`config.mk`:
```
export PLATFORM = ihp-sg13g2
export DESIGN_NAME = ail_rmw_flat
export DESIGN_NICKNAME = d
export VERILOG_FILES = /design/src/rtl/ail_rmw_pkg.sv /design/src/rtl/ail_rmw_if.sv /design/src/rtl/ail_rmw_incdec.sv /design/src/rtl/ail_rmw.sv /design/src/flat_wrapper.sv
export SDC_FILE = /design/constraint.sdc
export NUM_CORES = 1
export LEC_CHECK = 0
export BUFFER_PORTS_ARGS = -buffer_cell sg13g2_buf_2
export CAP_MARGIN = 20
export CORE_UTILIZATION = 50
export CTS_CLUSTER_DIAMETER = 200
export CTS_CLUSTER_SIZE = 4
export DETAILED_ROUTE_END_ITERATION = 8
export GPL_ROUTABILITY_DRIVEN = 0
export GPL_TIMING_DRIVEN = 0
export MAX_ROUTING_LAYER = Metal4
export PLACE_DENSITY = 0.78
export SLEW_MARGIN = 20
export SYNTH_ARGS = -nofsm -noshare
export SYNTH_HDL_FRONTEND = slang
export SYNTH_SLANG_ARGS = --single-unit
export TNS_END_PERCENT = 20
```
`constraint.sdc`:
```
create_clock -name clk -period 1 [get_ports clk]
set_input_delay 0.1 -clock clk [delete_from_list [all_inputs] [get_ports clk]]
set_output_delay 0.1 -clock clk [all_outputs]
set_load 0.05 [all_outputs]
```
`src/rtl/ail_rmw_pkg.sv`:
```
// rtl/ail_rmw_pkg.sv - auto-index codes and FSM state encodings shared with the decoder
package ail_rmw_pkg;

  typedef enum logic [1:0] {
    AIDX_NONE = 2'b00,
    AIDX_INC  = 2'b01,
    AIDX_DEC  = 2'b10,
    AIDX_RSVD = 2'b11
  } aidx_t;

  typedef enum logic [2:0] {
    ST_IDLE = 3'd0,
    ST_RD   = 3'd1,
    ST_MOD  = 3'd2,
    ST_WR   = 3'd3,
    ST_FIN  = 3'd4
  } state_t;

  // Wait counter width; large enough for any WAIT_MAX up to 255
  localparam int WCNT_W = 8;

  // The reserved code behaves as "no auto-index"
  function automatic aidx_t norm_idx(input logic [1:0] code);
    return (code == AIDX_RSVD) ? AIDX_NONE : aidx_t'(code);
  endfunction

endpackage

```
`src/rtl/ail_rmw_if.sv`:
```
// rtl/ail_rmw_if.sv - memory bus between the RMW sequencer and the memory port
interface ail_rmw_if #(
  parameter int AW = 16,
  parameter int DW = 16
);
  logic [AW-1:0] mem_addr;
  logic [DW-1:0] mem_wdata;
  logic [DW-1:0] mem_rdata;
  logic          mem_rd;
  logic          mem_wr;
  logic          mem_ack;

  modport master (
    output mem_addr, mem_wdata, mem_rd, mem_wr,
    input  mem_rdata, mem_ack
  );

  modport slave (
    input  mem_addr, mem_wdata, mem_rd, mem_wr,
    output mem_rdata, mem_ack
  );
endinterface

```
`src/rtl/ail_rmw_incdec.sv`:
```
// rtl/ail_rmw_incdec.sv - combinational pointer +1/-1 unit with effective-address select
module ail_rmw_incdec
  import ail_rmw_pkg::*;
#(
  parameter int DW = 16
) (
  input  logic [DW-1:0] p,
  input  aidx_t         mode,
  output logic [DW-1:0] n,
  output logic [DW-1:0] ea_nxt
);

  localparam logic [DW-1:0] ONE = DW'(1);

  // Post-increment exposes the old pointer, pre-decrement the new one; both wrap mod 2^DW
  always_comb begin
    n      = p;
    ea_nxt = p;
    if (mode == AIDX_INC) begin
      n      = p + ONE;
      ea_nxt = p;
    end else if (mode == AIDX_DEC) begin
      n      = p - ONE;
      ea_nxt = p - ONE;
    end
  end

endmodule

```
`src/rtl/ail_rmw.sv`:
```
// rtl/ail_rmw.sv - auto-index read-modify-write sequencer between decode and the memory bus
module ail_rmw
  import ail_rmw_pkg::*;
#(
  parameter int AW       = 16,
  parameter int DW       = 16,
  parameter int WAIT_MAX = 15
) (
  input  logic          clk,
  input  logic          nreset,
  input  logic          start,
  input  logic [1:0]    idx,
  input  logic [AW-1:0] ptr_addr,
  ail_rmw_if.master     bus,
  output logic [DW-1:0] ea,
  output logic          busy,
  output logic          done,
  output logic          err
);

  localparam logic [WCNT_W-1:0] WCNT_LAST = WCNT_W'(WAIT_MAX - 1);
  localparam logic [WCNT_W-1:0] WCNT_ONE  = WCNT_W'(1);

  state_t            state, state_nxt;
  aidx_t             idx_q;
  logic [AW-1:0]     addr_q;
  logic [DW-1:0]     p_q;
  logic [DW-1:0]     wdata_q;
  logic [DW-1:0]     ea_q;
  logic [DW-1:0]     n_val;
  logic [DW-1:0]     ea_mod;
  logic [WCNT_W-1:0] wcnt;
  logic              err_q;
  logic              abort;
  logic              rd_o;
  logic              wr_o;
  logic              done_o;

  ail_rmw_incdec #(.DW(DW)) u_incdec (
    .p      (p_q),
    .mode   (idx_q),
    .n      (n_val),
    .ea_nxt (ea_mod)
  );

  // State register
  always_ff @(posedge clk or negedge nreset) begin
    if (!nreset) state <= ST_IDLE;
    else         state <= state_nxt;
  end

  // Next state and bus strobes; abort fires on the last permitted wait cycle
  always_comb begin
    state_nxt = state;
    rd_o      = 1'b0;
    wr_o      = 1'b0;
    done_o    = 1'b0;
    abort     = 1'b0;
    case (state)
      ST_IDLE: if (start) state_nxt = ST_RD;
      ST_RD: begin
        rd_o = 1'b1;
        if (bus.mem_ack) begin
          state_nxt = (idx_q == AIDX_NONE) ? ST_FIN : ST_MOD;
        end else if (wcnt == WCNT_LAST) begin
          abort     = 1'b1;
          state_nxt = ST_IDLE;
        end
      end
      ST_MOD: state_nxt = ST_WR;
      ST_WR: begin
        wr_o = 1'b1;
        if (bus.mem_ack) begin
          state_nxt = ST_FIN;
        end else if (wcnt == WCNT_LAST) begin
          abort     = 1'b1;
          state_nxt = ST_IDLE;
        end
      end
      ST_FIN: begin
        done_o    = 1'b1;
        state_nxt = ST_IDLE;
      end
      default: state_nxt = ST_IDLE;
    endcase
  end

  // Wait counter: runs only while a request is outstanding without ack, zero otherwise
  always_ff @(posedge clk or negedge nreset) begin
    if (!nreset) begin
      wcnt <= '0;
    end else if ((state == ST_RD || state == ST_WR) && !bus.mem_ack) begin
      wcnt <= wcnt + WCNT_ONE;
    end else begin
      wcnt <= '0;
    end
  end

  // Address, pointer, write-data and ea registers, plus the one-cycle error flag
  always_ff @(posedge clk or negedge nreset) begin
    if (!nreset) begin
      idx_q   <= AIDX_NONE;
      addr_q  <= '0;
      p_q     <= '0;
      wdata_q <= '0;
      ea_q    <= '0;
      err_q   <= 1'b0;
    end else begin
      err_q <= abort;
      case (state)
        ST_IDLE: begin
          if (start) begin
            addr_q <= ptr_addr;
            idx_q  <= norm_idx(idx);
          end
        end
        ST_RD: begin
          if (bus.mem_ack) begin
            p_q <= bus.mem_rdata;
            if (idx_q == AIDX_NONE) ea_q <= bus.mem_rdata;
          end
        end
        ST_MOD: begin
          wdata_q <= n_val;
          ea_q    <= ea_mod;
        end
        default: ;
      endcase
    end
  end

  assign bus.mem_addr  = addr_q;
  assign bus.mem_wdata = wdata_q;
  assign bus.mem_rd    = rd_o;
  assign bus.mem_wr    = wr_o;
  assign ea            = ea_q;
  assign busy          = (state != ST_IDLE);
  assign done          = done_o;
  assign err           = err_q;

endmodule
```
`src/flat_wrapper.sv`:
```
// flat-port wrapper written by rule: the top's interface ports become plain ports
module ail_rmw_flat import ail_rmw_pkg::*;
#(
  parameter int AW       = 16,
  parameter int DW       = 16,
  parameter int WAIT_MAX = 15
)
  (clk, nreset, start, idx, ptr_addr, ea, busy, done, err, bus_mem_addr, bus_mem_wdata, bus_mem_rd, bus_mem_wr, bus_mem_rdata, bus_mem_ack);
  ail_rmw_if #(.AW(AW), .DW(DW)) bus_i ();
  input  logic clk;
  input  logic nreset;
  input  logic start;
  input  logic [1:0] idx;
  input  logic [AW-1:0] ptr_addr;
  output logic [DW-1:0] ea;
  output logic busy;
  output logic done;
  output logic err;
  output wire logic [$bits(bus_i.mem_addr)-1:0] bus_mem_addr;
  output wire logic [$bits(bus_i.mem_wdata)-1:0] bus_mem_wdata;
  output wire logic [$bits(bus_i.mem_rd)-1:0] bus_mem_rd;
  output wire logic [$bits(bus_i.mem_wr)-1:0] bus_mem_wr;
  input wire logic [$bits(bus_i.mem_rdata)-1:0] bus_mem_rdata;
  input wire logic [$bits(bus_i.mem_ack)-1:0] bus_mem_ack;
  assign bus_mem_addr = bus_i.mem_addr;
  assign bus_mem_wdata = bus_i.mem_wdata;
  assign bus_mem_rd = bus_i.mem_rd;
  assign bus_mem_wr = bus_i.mem_wr;
  assign bus_i.mem_rdata = bus_mem_rdata;
  assign bus_i.mem_ack = bus_mem_ack;
  ail_rmw #(.AW(AW), .DW(DW), .WAIT_MAX(WAIT_MAX)) u_core (.clk(clk), .nreset(nreset), .start(start), .idx(idx), .ptr_addr(ptr_addr), .bus(bus_i), .ea(ea), .busy(busy), .done(done), .err(err));
endmodule
```
==> results of run 1 <==
## cell families after synthesis
group	Yosys count
AOI/OAI and AO/OA	58
and+or+nand+nor	138
xor gates and xnor gates	31
DFF	78
muxes	47
buffers and inverters	31
## synth_stat cells
master,number
nand3b_1,3
nor2b_1,4
and4_1,7
o21ai_1,35
buf_16,1
a22oi_1,11
nand4_1,12
buf_1,9
nor3_2,3
and3_2,1
buf_4,3
nor2_1,22
nor3_1,6
or3_1,3
nand3_1,7
and3_1,2
buf_2,5
a21oi_1,6
mux2_1,47
nor2b_2,2
xor2_1,16
dfrbpq_1,78
inv_1,9
a21o_1,6
buf_8,4
nand2_1,44
and2_1,9
nor4_2,3
xnor2_1,15
nor4_1,3
nand2b_1,6
or4_1,1
## state kept, by name (all words and copies together) (netlist names)
signal and flops:
u_core.err 1, u_core.bus.mem_wdata 16, u_core.ea 16, u_core.state 3, u_core.idx_q 2, u_core.wcnt 8, u_core.p_q 16, u_core.bus.mem_addr 16
## power by group through the flow
stage | Clock (mW) | Combinational [mW] | Sequential (mW)
6_report | 2.22 | 7.55 | 6.99
4_1_cts | 2.24 | 6.92 | 6.93
3_3_place_gp | 0 | 5.71 | 6.86
3_5_place_dp | 0 | 5.99 | 6.89
5_1_grt | 2.39 | 7.96 | 7.10
2_1_floorplan | 0 | 2.82 | 8.27
## layout by cell type, fill, tap and decap left out, drive strengths merged, types with 11 or more instances in the layout
master / instances
a22oi: 11
buf: 240
dfrbpq: 78
dlygate4sd3: 37
inv: 11
mux2: 47
nand2: 44
nand4: 12
nor2: 22
o21ai: 35
xnor2: 15
xor2: 16
## worst min path at each step
stage / to / slack [ns]
CTS: u_core.state[0]$_DFFE_PN0P_ / 0.01
finish: u_core.state[0]$_DFFE_PN0P_ / 0.07
global route: u_core.state[0]$_DFFE_PN0P_ / 0.06
global placement: u_core.bus.mem_wdata[1]$_DFFE_PN0P_ / 0.27
floorplan: u_core.bus.mem_addr[0]$_DFFE_PN0P_ / 0.20
detailed placement: u_core.p_q[12]$_DFFE_PN0P_ / 0.27
## cell type report
cell class	count	area (µm²)
Clock inverter	2	10.89
Multi-Input combinational cell	274	3299
Clock buffer	28	471.7
Sequential cell	78	3848
Timing Repair Buffer	233	2693
Buffer	16	312.1
Inverter	9	50.80
Fill cell	524	3433
## metal layers
layer,wire length (µm),GRT usage
Metal5,0,-
Metal2,9958,0.2706
Metal3,7927,0.1572
Metal4,1499,0.005243
## timing repair
| action | CTS | global route |
|---|---|---|
| setup buffers | 46 | 28 |
| resized for setup | 99 | 41 |
| endpoints found under the setup margin | 64 | 65 |
| endpoints found under the hold margin | 37 | 0 |
| pin swaps | 37 | 31 |
| hold buffers | 37 | 0 |
## per-stage QoR
step	std cells	instance area, µm²	hold slack (ns)
after floorplan	383	7374	0.1956
after global placement	473	8190	0.2706
after detailed placement	508	8444	0.2740
after CTS	616	10350	0.01277
after global routing	640	10690	0.06077
final	640	10690	0.06770
## critical path, delay by kind of cell (launching register included)
family | cells | cell delay [ns]
buffers and inverters | 4 | 0.31
AOI/OAI and AO/OA | 3 | 0.36
DFF | 1 | 0.22
and+or+nand+nor | 2 | 0.29
==> key figures, run 1 <==
Critical path
  – CP Class: register to register
  – CP required: 1.22 ns
  – CP Launch Point: u_core.p_q[3]$_DFFE_PN0P_
  – Worst path max stage delay: around 0.22 ns
  – CP most frequent cell: buf_1
  – CP endpoint kind: register
  – Reg2Reg Setup Slack: -0.29 ns
  – Crit path to: u_core.ea[9]$_DFFE_PN0P_
  – Slowest-stage cell, CP: dfrbpq_2
  – R2R Path Start: u_core.p_q[3]$_DFFE_PN0P_
  – Type of origin of the critical path: register
  – Worst flop-to-flop path endpoint: u_core.ea[9]$_DFFE_PN0P_
  – Crit-path max FO: 5
  – CP Data Arrival Time: around 1.5 ns
  – R2R depth: 9
  – Crit path cell chain: nor3_2, buf_1, buf_1, buf_1, buf_1, nand3_1, o21ai_1, a21oi_1, a21o_1

Timing
  – Min Tclk post-route: ~1.3 ns
  – Period utilization: 1.291
  – Max Freq: 774.4 MHz
  – Final hold violations: 0
  – Slew HR: 0.9020
  – Slew @ Worst Pin: 0.2458 ns
  – Setup Skew: approximately 0.0074 ns
  – Setup ws final: -0.2913 ns
  – RSZ-0062 raised after global routing: true
  – Max-slew violations: 0
  – Max-fanout violation count: 1
  – Sum of negative setup slack: -5.828 ns
  – Setup violations, final: 36

Logic synthesis
  – Compound-Gate Fraction of Synth Area: 0.07735
  – Largest area contributor in the netlist: dfrbpq_1
  – Net Count, Synth: about 420
  – Cell Area, Synth: ~7300 µm²
  – Synth Area per Inst: ~19 µm²
  – #FFs+latches synth: a little under 80
  – Synthesized instance count: between 300 and 400
  – Yosys cell types: 32
  – Ys Warns: 1
  – Simple-gate share of the synthesized area: 0.1776
  – Main combinational cell family by area after synthesis: simple AND/OR/NAND/NOR gates
  – Post-synthesis mux area share: 0.1162
  – Top cells by area, synth: dfrbpq_1 52%, mux2_1 12%, nand2_1 4.4%
  – XOR/XNOR Fraction of Synth Area: 0.06133
  – Post-synth top area share: 0.5208
  – Sequential share of the synthesized area: 0.5208

Power
  – LEAKAGE: 328.3 nW
  – Net Sw Power: between 5 and 6 mW
  – Clock network fraction of total power: 0.132
  – Combinational Power Share: 0.450
  – Total power: about 17 mW
  – Pint: 10.92 mW
  – Worst VDD drop: around 0.021 V
  – Share of total power in sequential cells: 0.417
  – PwrDens: between 1500 and 2000 nW/µm²
  – Switching portion of total power: 0.3483

GRT
  – Global route overflow: 0
  – GR Util All Layers: 0.1455
  – First-pass GRT wire length: 28.33 mm
  – Initial antenna violation count: 0
  – Vias in the first global route: slightly above 4000
  – Largest net degree at the start of global routing: 17

Drt
  – Post-Route WL: between 15 and 20 mm
  – Vias per cell: slightly above 6
  – Wire per inst: 30.29 µm
  – Detailed Route Iter0 Violations: 413
  – # DRC: 0
  – Via count: just under 4000
  – ANT nets after route: 0
  – Pre-Repair DR Iteration Count: 5

Floorplan
  – Die width: approximately 160 µm
  – Starting density of the core: 0.5197
  – Row count: 31
  – Die Y: ~160 µm
  – Core Box Area: between 10000 and 15000 µm²
  – I/O Pins: approximately 90
  – N_taps: 0
  – Die area: about 24000 µm²

Clock network
  – CTS buffer count: 17
  – Clock tree buffer depth: 2
  – CTS root buffer: buf_4
  – Latest clock arrival within the worst-skew pair: about 0.34 ns
  – Clock Sinks: 78
  – H-tree levels: 4
  – CTS clk-pin slew, worst paths: around 0.03 ns
  – CTS tree: built

Status
  – Violated checks: fanout limit, setup timing
  – Run status: finished with violations

Placement
  – DP Worst Slack: -0.5216 ns
  – Final HPWL DP: approximately 12 mm
  – Number of port buffers: 90

Final layout
  – # nets final: approximately 670
  – Diode count: 0
  – Share of cells above drive strength 1: 0.3297
  – Syn-to-layout area delta: 45.62%
  – Fin util: 0.7568

Run
  – Max cap viols: 0

Hold path
  – Hold Path Depth: 4
  – Hold WC Path Type: primary input to register
  – Min-delay src: bus_mem_ack
No activity file was read; power rests on OpenSTA's default activity.
==> run 2: changes to the inputs <==
CTS_BUF_LIST = sg13g2_buf_8 sg13g2_buf_16   (was unset)
==> run 2 against run 1 <==
Compared with the run above:
- the flow still finishes with violations (fanout limit, setup timing)
- clock power up 60%
- critical path depth down 2
- combinational power is 2% higher
- sequential power about the same
- critical path type unchanged
- largest cell class unchanged
==> key figures, run 2 (synthesized netlist as in run 1, its figures left out) <==
Timing
  – Final hold violations: 0 (unchanged)
  – Slew HR: 0.8934 (-0.008611)
  – Max Freq: 778.7 MHz (+0.55%)
  – Setup Skew: 0.006481 ns (-0.0009362 ns)
  – Hold slack final: 0.004951 ns (-0.06275 ns)
  – Max-slew violations: 0 (unchanged)
  – Period utilization: 1.284 (-0.007079)
  – RSZ-0062 raised after global routing: true
  – Slew @ Worst Pin: 0.2674 ns (+0.02159 ns)
  – Sum of negative setup slack: -5.994 ns (-0.1659 ns)
  – Setup violations, final: 45 (+25%)
  – Setup ws final: -0.2842 ns (+0.007079 ns)
  – Min Tclk post-route: 1.284 ns (-0.007079 ns)
  – Max-fanout violation count: 1 (unchanged)

Run
  – Max cap viols: 0 (unchanged)

Floorplan
  – Die area: 24380 µm² (unchanged)
  – Die Y: 156.1 µm (unchanged)
  – Core Box Area: 14120 µm² (unchanged)
  – I/O Pins: 91 (unchanged)
  – Die width: 156.1 µm (unchanged)
  – N_taps: 0 (unchanged)
  – Row count: 31 (unchanged)
  – Starting density of the core: 0.5197 (unchanged)

Critical path
  – R2R depth: 7 (-2)
  – R2R Path Start: u_core.p_q[3]$_DFFE_PN0P_
  – Reg2Reg Setup Slack: -0.28 ns (about the same)
  – CP endpoint kind: register
  – Crit-path max FO: 8 (+3)
  – Worst flop-to-flop path endpoint: u_core.ea[14]$_DFFE_PN0P_
  – CP Class: register to register
  – Type of origin of the critical path: register
  – CP required: 1.16 ns (-0.06 ns)
  – CP Data Arrival Time: 1.44 ns (-0.07 ns)

GRT
  – Largest net degree at the start of global routing: 17 (unchanged)
  – First-pass GRT wire length: 29.82 mm (+5.3%)
  – Vias in the first global route: 4034 (-0.099%)
  – Initial antenna violation count: 0 (unchanged)
  – Global route overflow: 0 (unchanged)
  – GR Util All Layers: 0.1534 (+0.007914)

Placement
  – Area after DPL: 8444 µm² (unchanged)
  – Number of port buffers: 90 (unchanged)
  – Final HPWL DP: 12.08 mm (unchanged)
  – DP Worst Slack: -0.5216 ns (unchanged)

Status
  – Run status: finished with violations
  – Violated checks: fanout limit, setup timing

Drt
  – Via count: 4147 (+4.4%)
  – Pre-Repair DR Iteration Count: 5 (unchanged)
  – Metal3 Routed Length: 8.562 mm (+8.0%)
  – # DRC: 0 (unchanged)
  – Metal4 WL post-DR: 1.879 mm (+25%)
  – WL Metal2: 10.44 mm (+4.9%)
  – Wire per inst: 33.04 µm (+9.1%)
  – Post-Route WL: 20.88 mm (+7.7%)
  – Detailed Route Iter0 Violations: 468 (+13%)
  – ANT nets after route: 0 (unchanged)
  – Vias per cell: 6.562 (+5.8%)

Final layout
  – Final Cell Area: 10990 µm² (+2.8%)
  – FF+latch area: 3848 µm² (unchanged)
  – Commonest non-fill, non-tap cell in the layout: buf_2
  – Diode count: 0 (unchanged)
  – Syn-to-layout area delta: 49.75%
  – Area of the multi-input gates: 3291 µm² (-0.22%)
  – Filler cells: 469 (-10%)
  – Fin util: 0.7783 (+0.02146)
  – Share of cells above drive strength 1: 0.3402 (+0.01050)
  – # nets final: 659 (-1.2%)
  – Commonest non-fill, non-tap cells in the layout: 105 x buf_2, 68 x buf_1, 63 x dfrbpq_1

Hold path
  – Hold WC Path Type: primary input to register
  – Min-delay src: bus_mem_rdata[3]
  – Hold worst-path end: u_core.p_q[3]$_DFFE_PN0P_
  – Hold Path Depth: 2 (-2)

Clock network
  – Clock tree buffer depth: 2 (unchanged)
  – CTS root buffer: buf_8
  – Latest clock arrival within the worst-skew pair: 0.30 ns (-0.04 ns)
  – CTS buffer count: 17 (unchanged)
  – CTS clk-pin slew, worst paths: 0.03 ns (about the same)
  – Clock Sinks: 78 (unchanged)
  – H-tree levels: 4 (unchanged)
  – CTS tree: built

Power
  – LEAKAGE: 325.9 nW (-0.73%)
  – PwrDens: 1663 nW/µm² (+6.0%)
  – Worst VDD drop: 0.02463 V (+15%)
run 2: changes by cell type in the layout (fill, tap and decap cells not counted), moves of 2 or more:
cell | previous run | this run
dlygate4sd3_1 | 37 | 30
and2_2 | 3 | 5
and2_1 | 6 | 4
buf_8 | 36 | 24
buf_2 | 107 | 105
buf_16 | 8 | 25
inv_1 | 10 | 21
buf_1 | 83 | 68
run 2: how the worst max path moves through the flow:
stage	slack [ns]	depth (start not counted)	endpoint	from
after floorplan	-0.07	6	u_core.ea[14]$_DFFE_PN0P_	u_core.idx_q[1]$_DFFE_PN0P_
after global placement	-0.29	1	u_core.p_q[3]$_DFFE_PN0P_	nreset
after detailed placement	-0.52	8	u_core.ea[2]$_DFFE_PN0P_	u_core.state[1]$_DFFE_PN0P_
after CTS	-0.19	6	u_core.bus.mem_wdata[12]$_DFFE_PN0P_	u_core.p_q[6]$_DFFE_PN0P_
after global routing	-0.38	7	u_core.ea[14]$_DFFE_PN0P_	u_core.p_q[3]$_DFFE_PN0P_
final	-0.28	7	u_core.ea[14]$_DFFE_PN0P_	u_core.p_q[3]$_DFFE_PN0P_
run 2: report_power, final:
| part | internal, mW | switching [mW] |
|---|---|---|
| sequential | 6.21 | 0.778 |
| combinational | 3.43 | 4.30 |
| clock | 2.43 | 1.12 |
| total | 12.1 | 6.19 |
run 2: cell type report:
cell class                      instances  area share
Sequential cell                        78      0.3502
Multi-Input combinational cell        274      0.2995
Timing Repair Buffer                  225      0.2432
Clock buffer                           17     0.06820
Buffer                                 16     0.02741
Clock inverter                         13    0.006440
Inverter                                9    0.004954
run 2: metrics by stage:
step / instances / power (mW)
CTS: 601 / 17.53
finish: 632 / 18.27
global placement: 473 / 12.57
global route: 632 / 18.95
floorplan: 383 / 11.09
detailed placement: 508 / 12.88
run 2: repair_timing:
action,CTS,global route
gates resized for setup,102,44
endpoints found under the hold margin,30,0
hold buffers,30,0
pin swaps,39,33
setup endpoints to repair,64,62
setup buffers,37,37
run 2: layer usage:
layer	GRT usage	share of wire
Metal2	0.2861	0.50
Metal3	0.1637	0.41
Metal4	0.007303	0.090
Metal5	-	0
run 2: worst max-delay path, cell delays in order, from the launching register on:
cell and delay [ns]:
dfrbpq_2 0.21, nor3_2 0.11, and3_2 0.19, buf_8 0.09, buf_16 0.07, nand4_1 0.18, xor2_1 0.15, o21ai_1 0.13
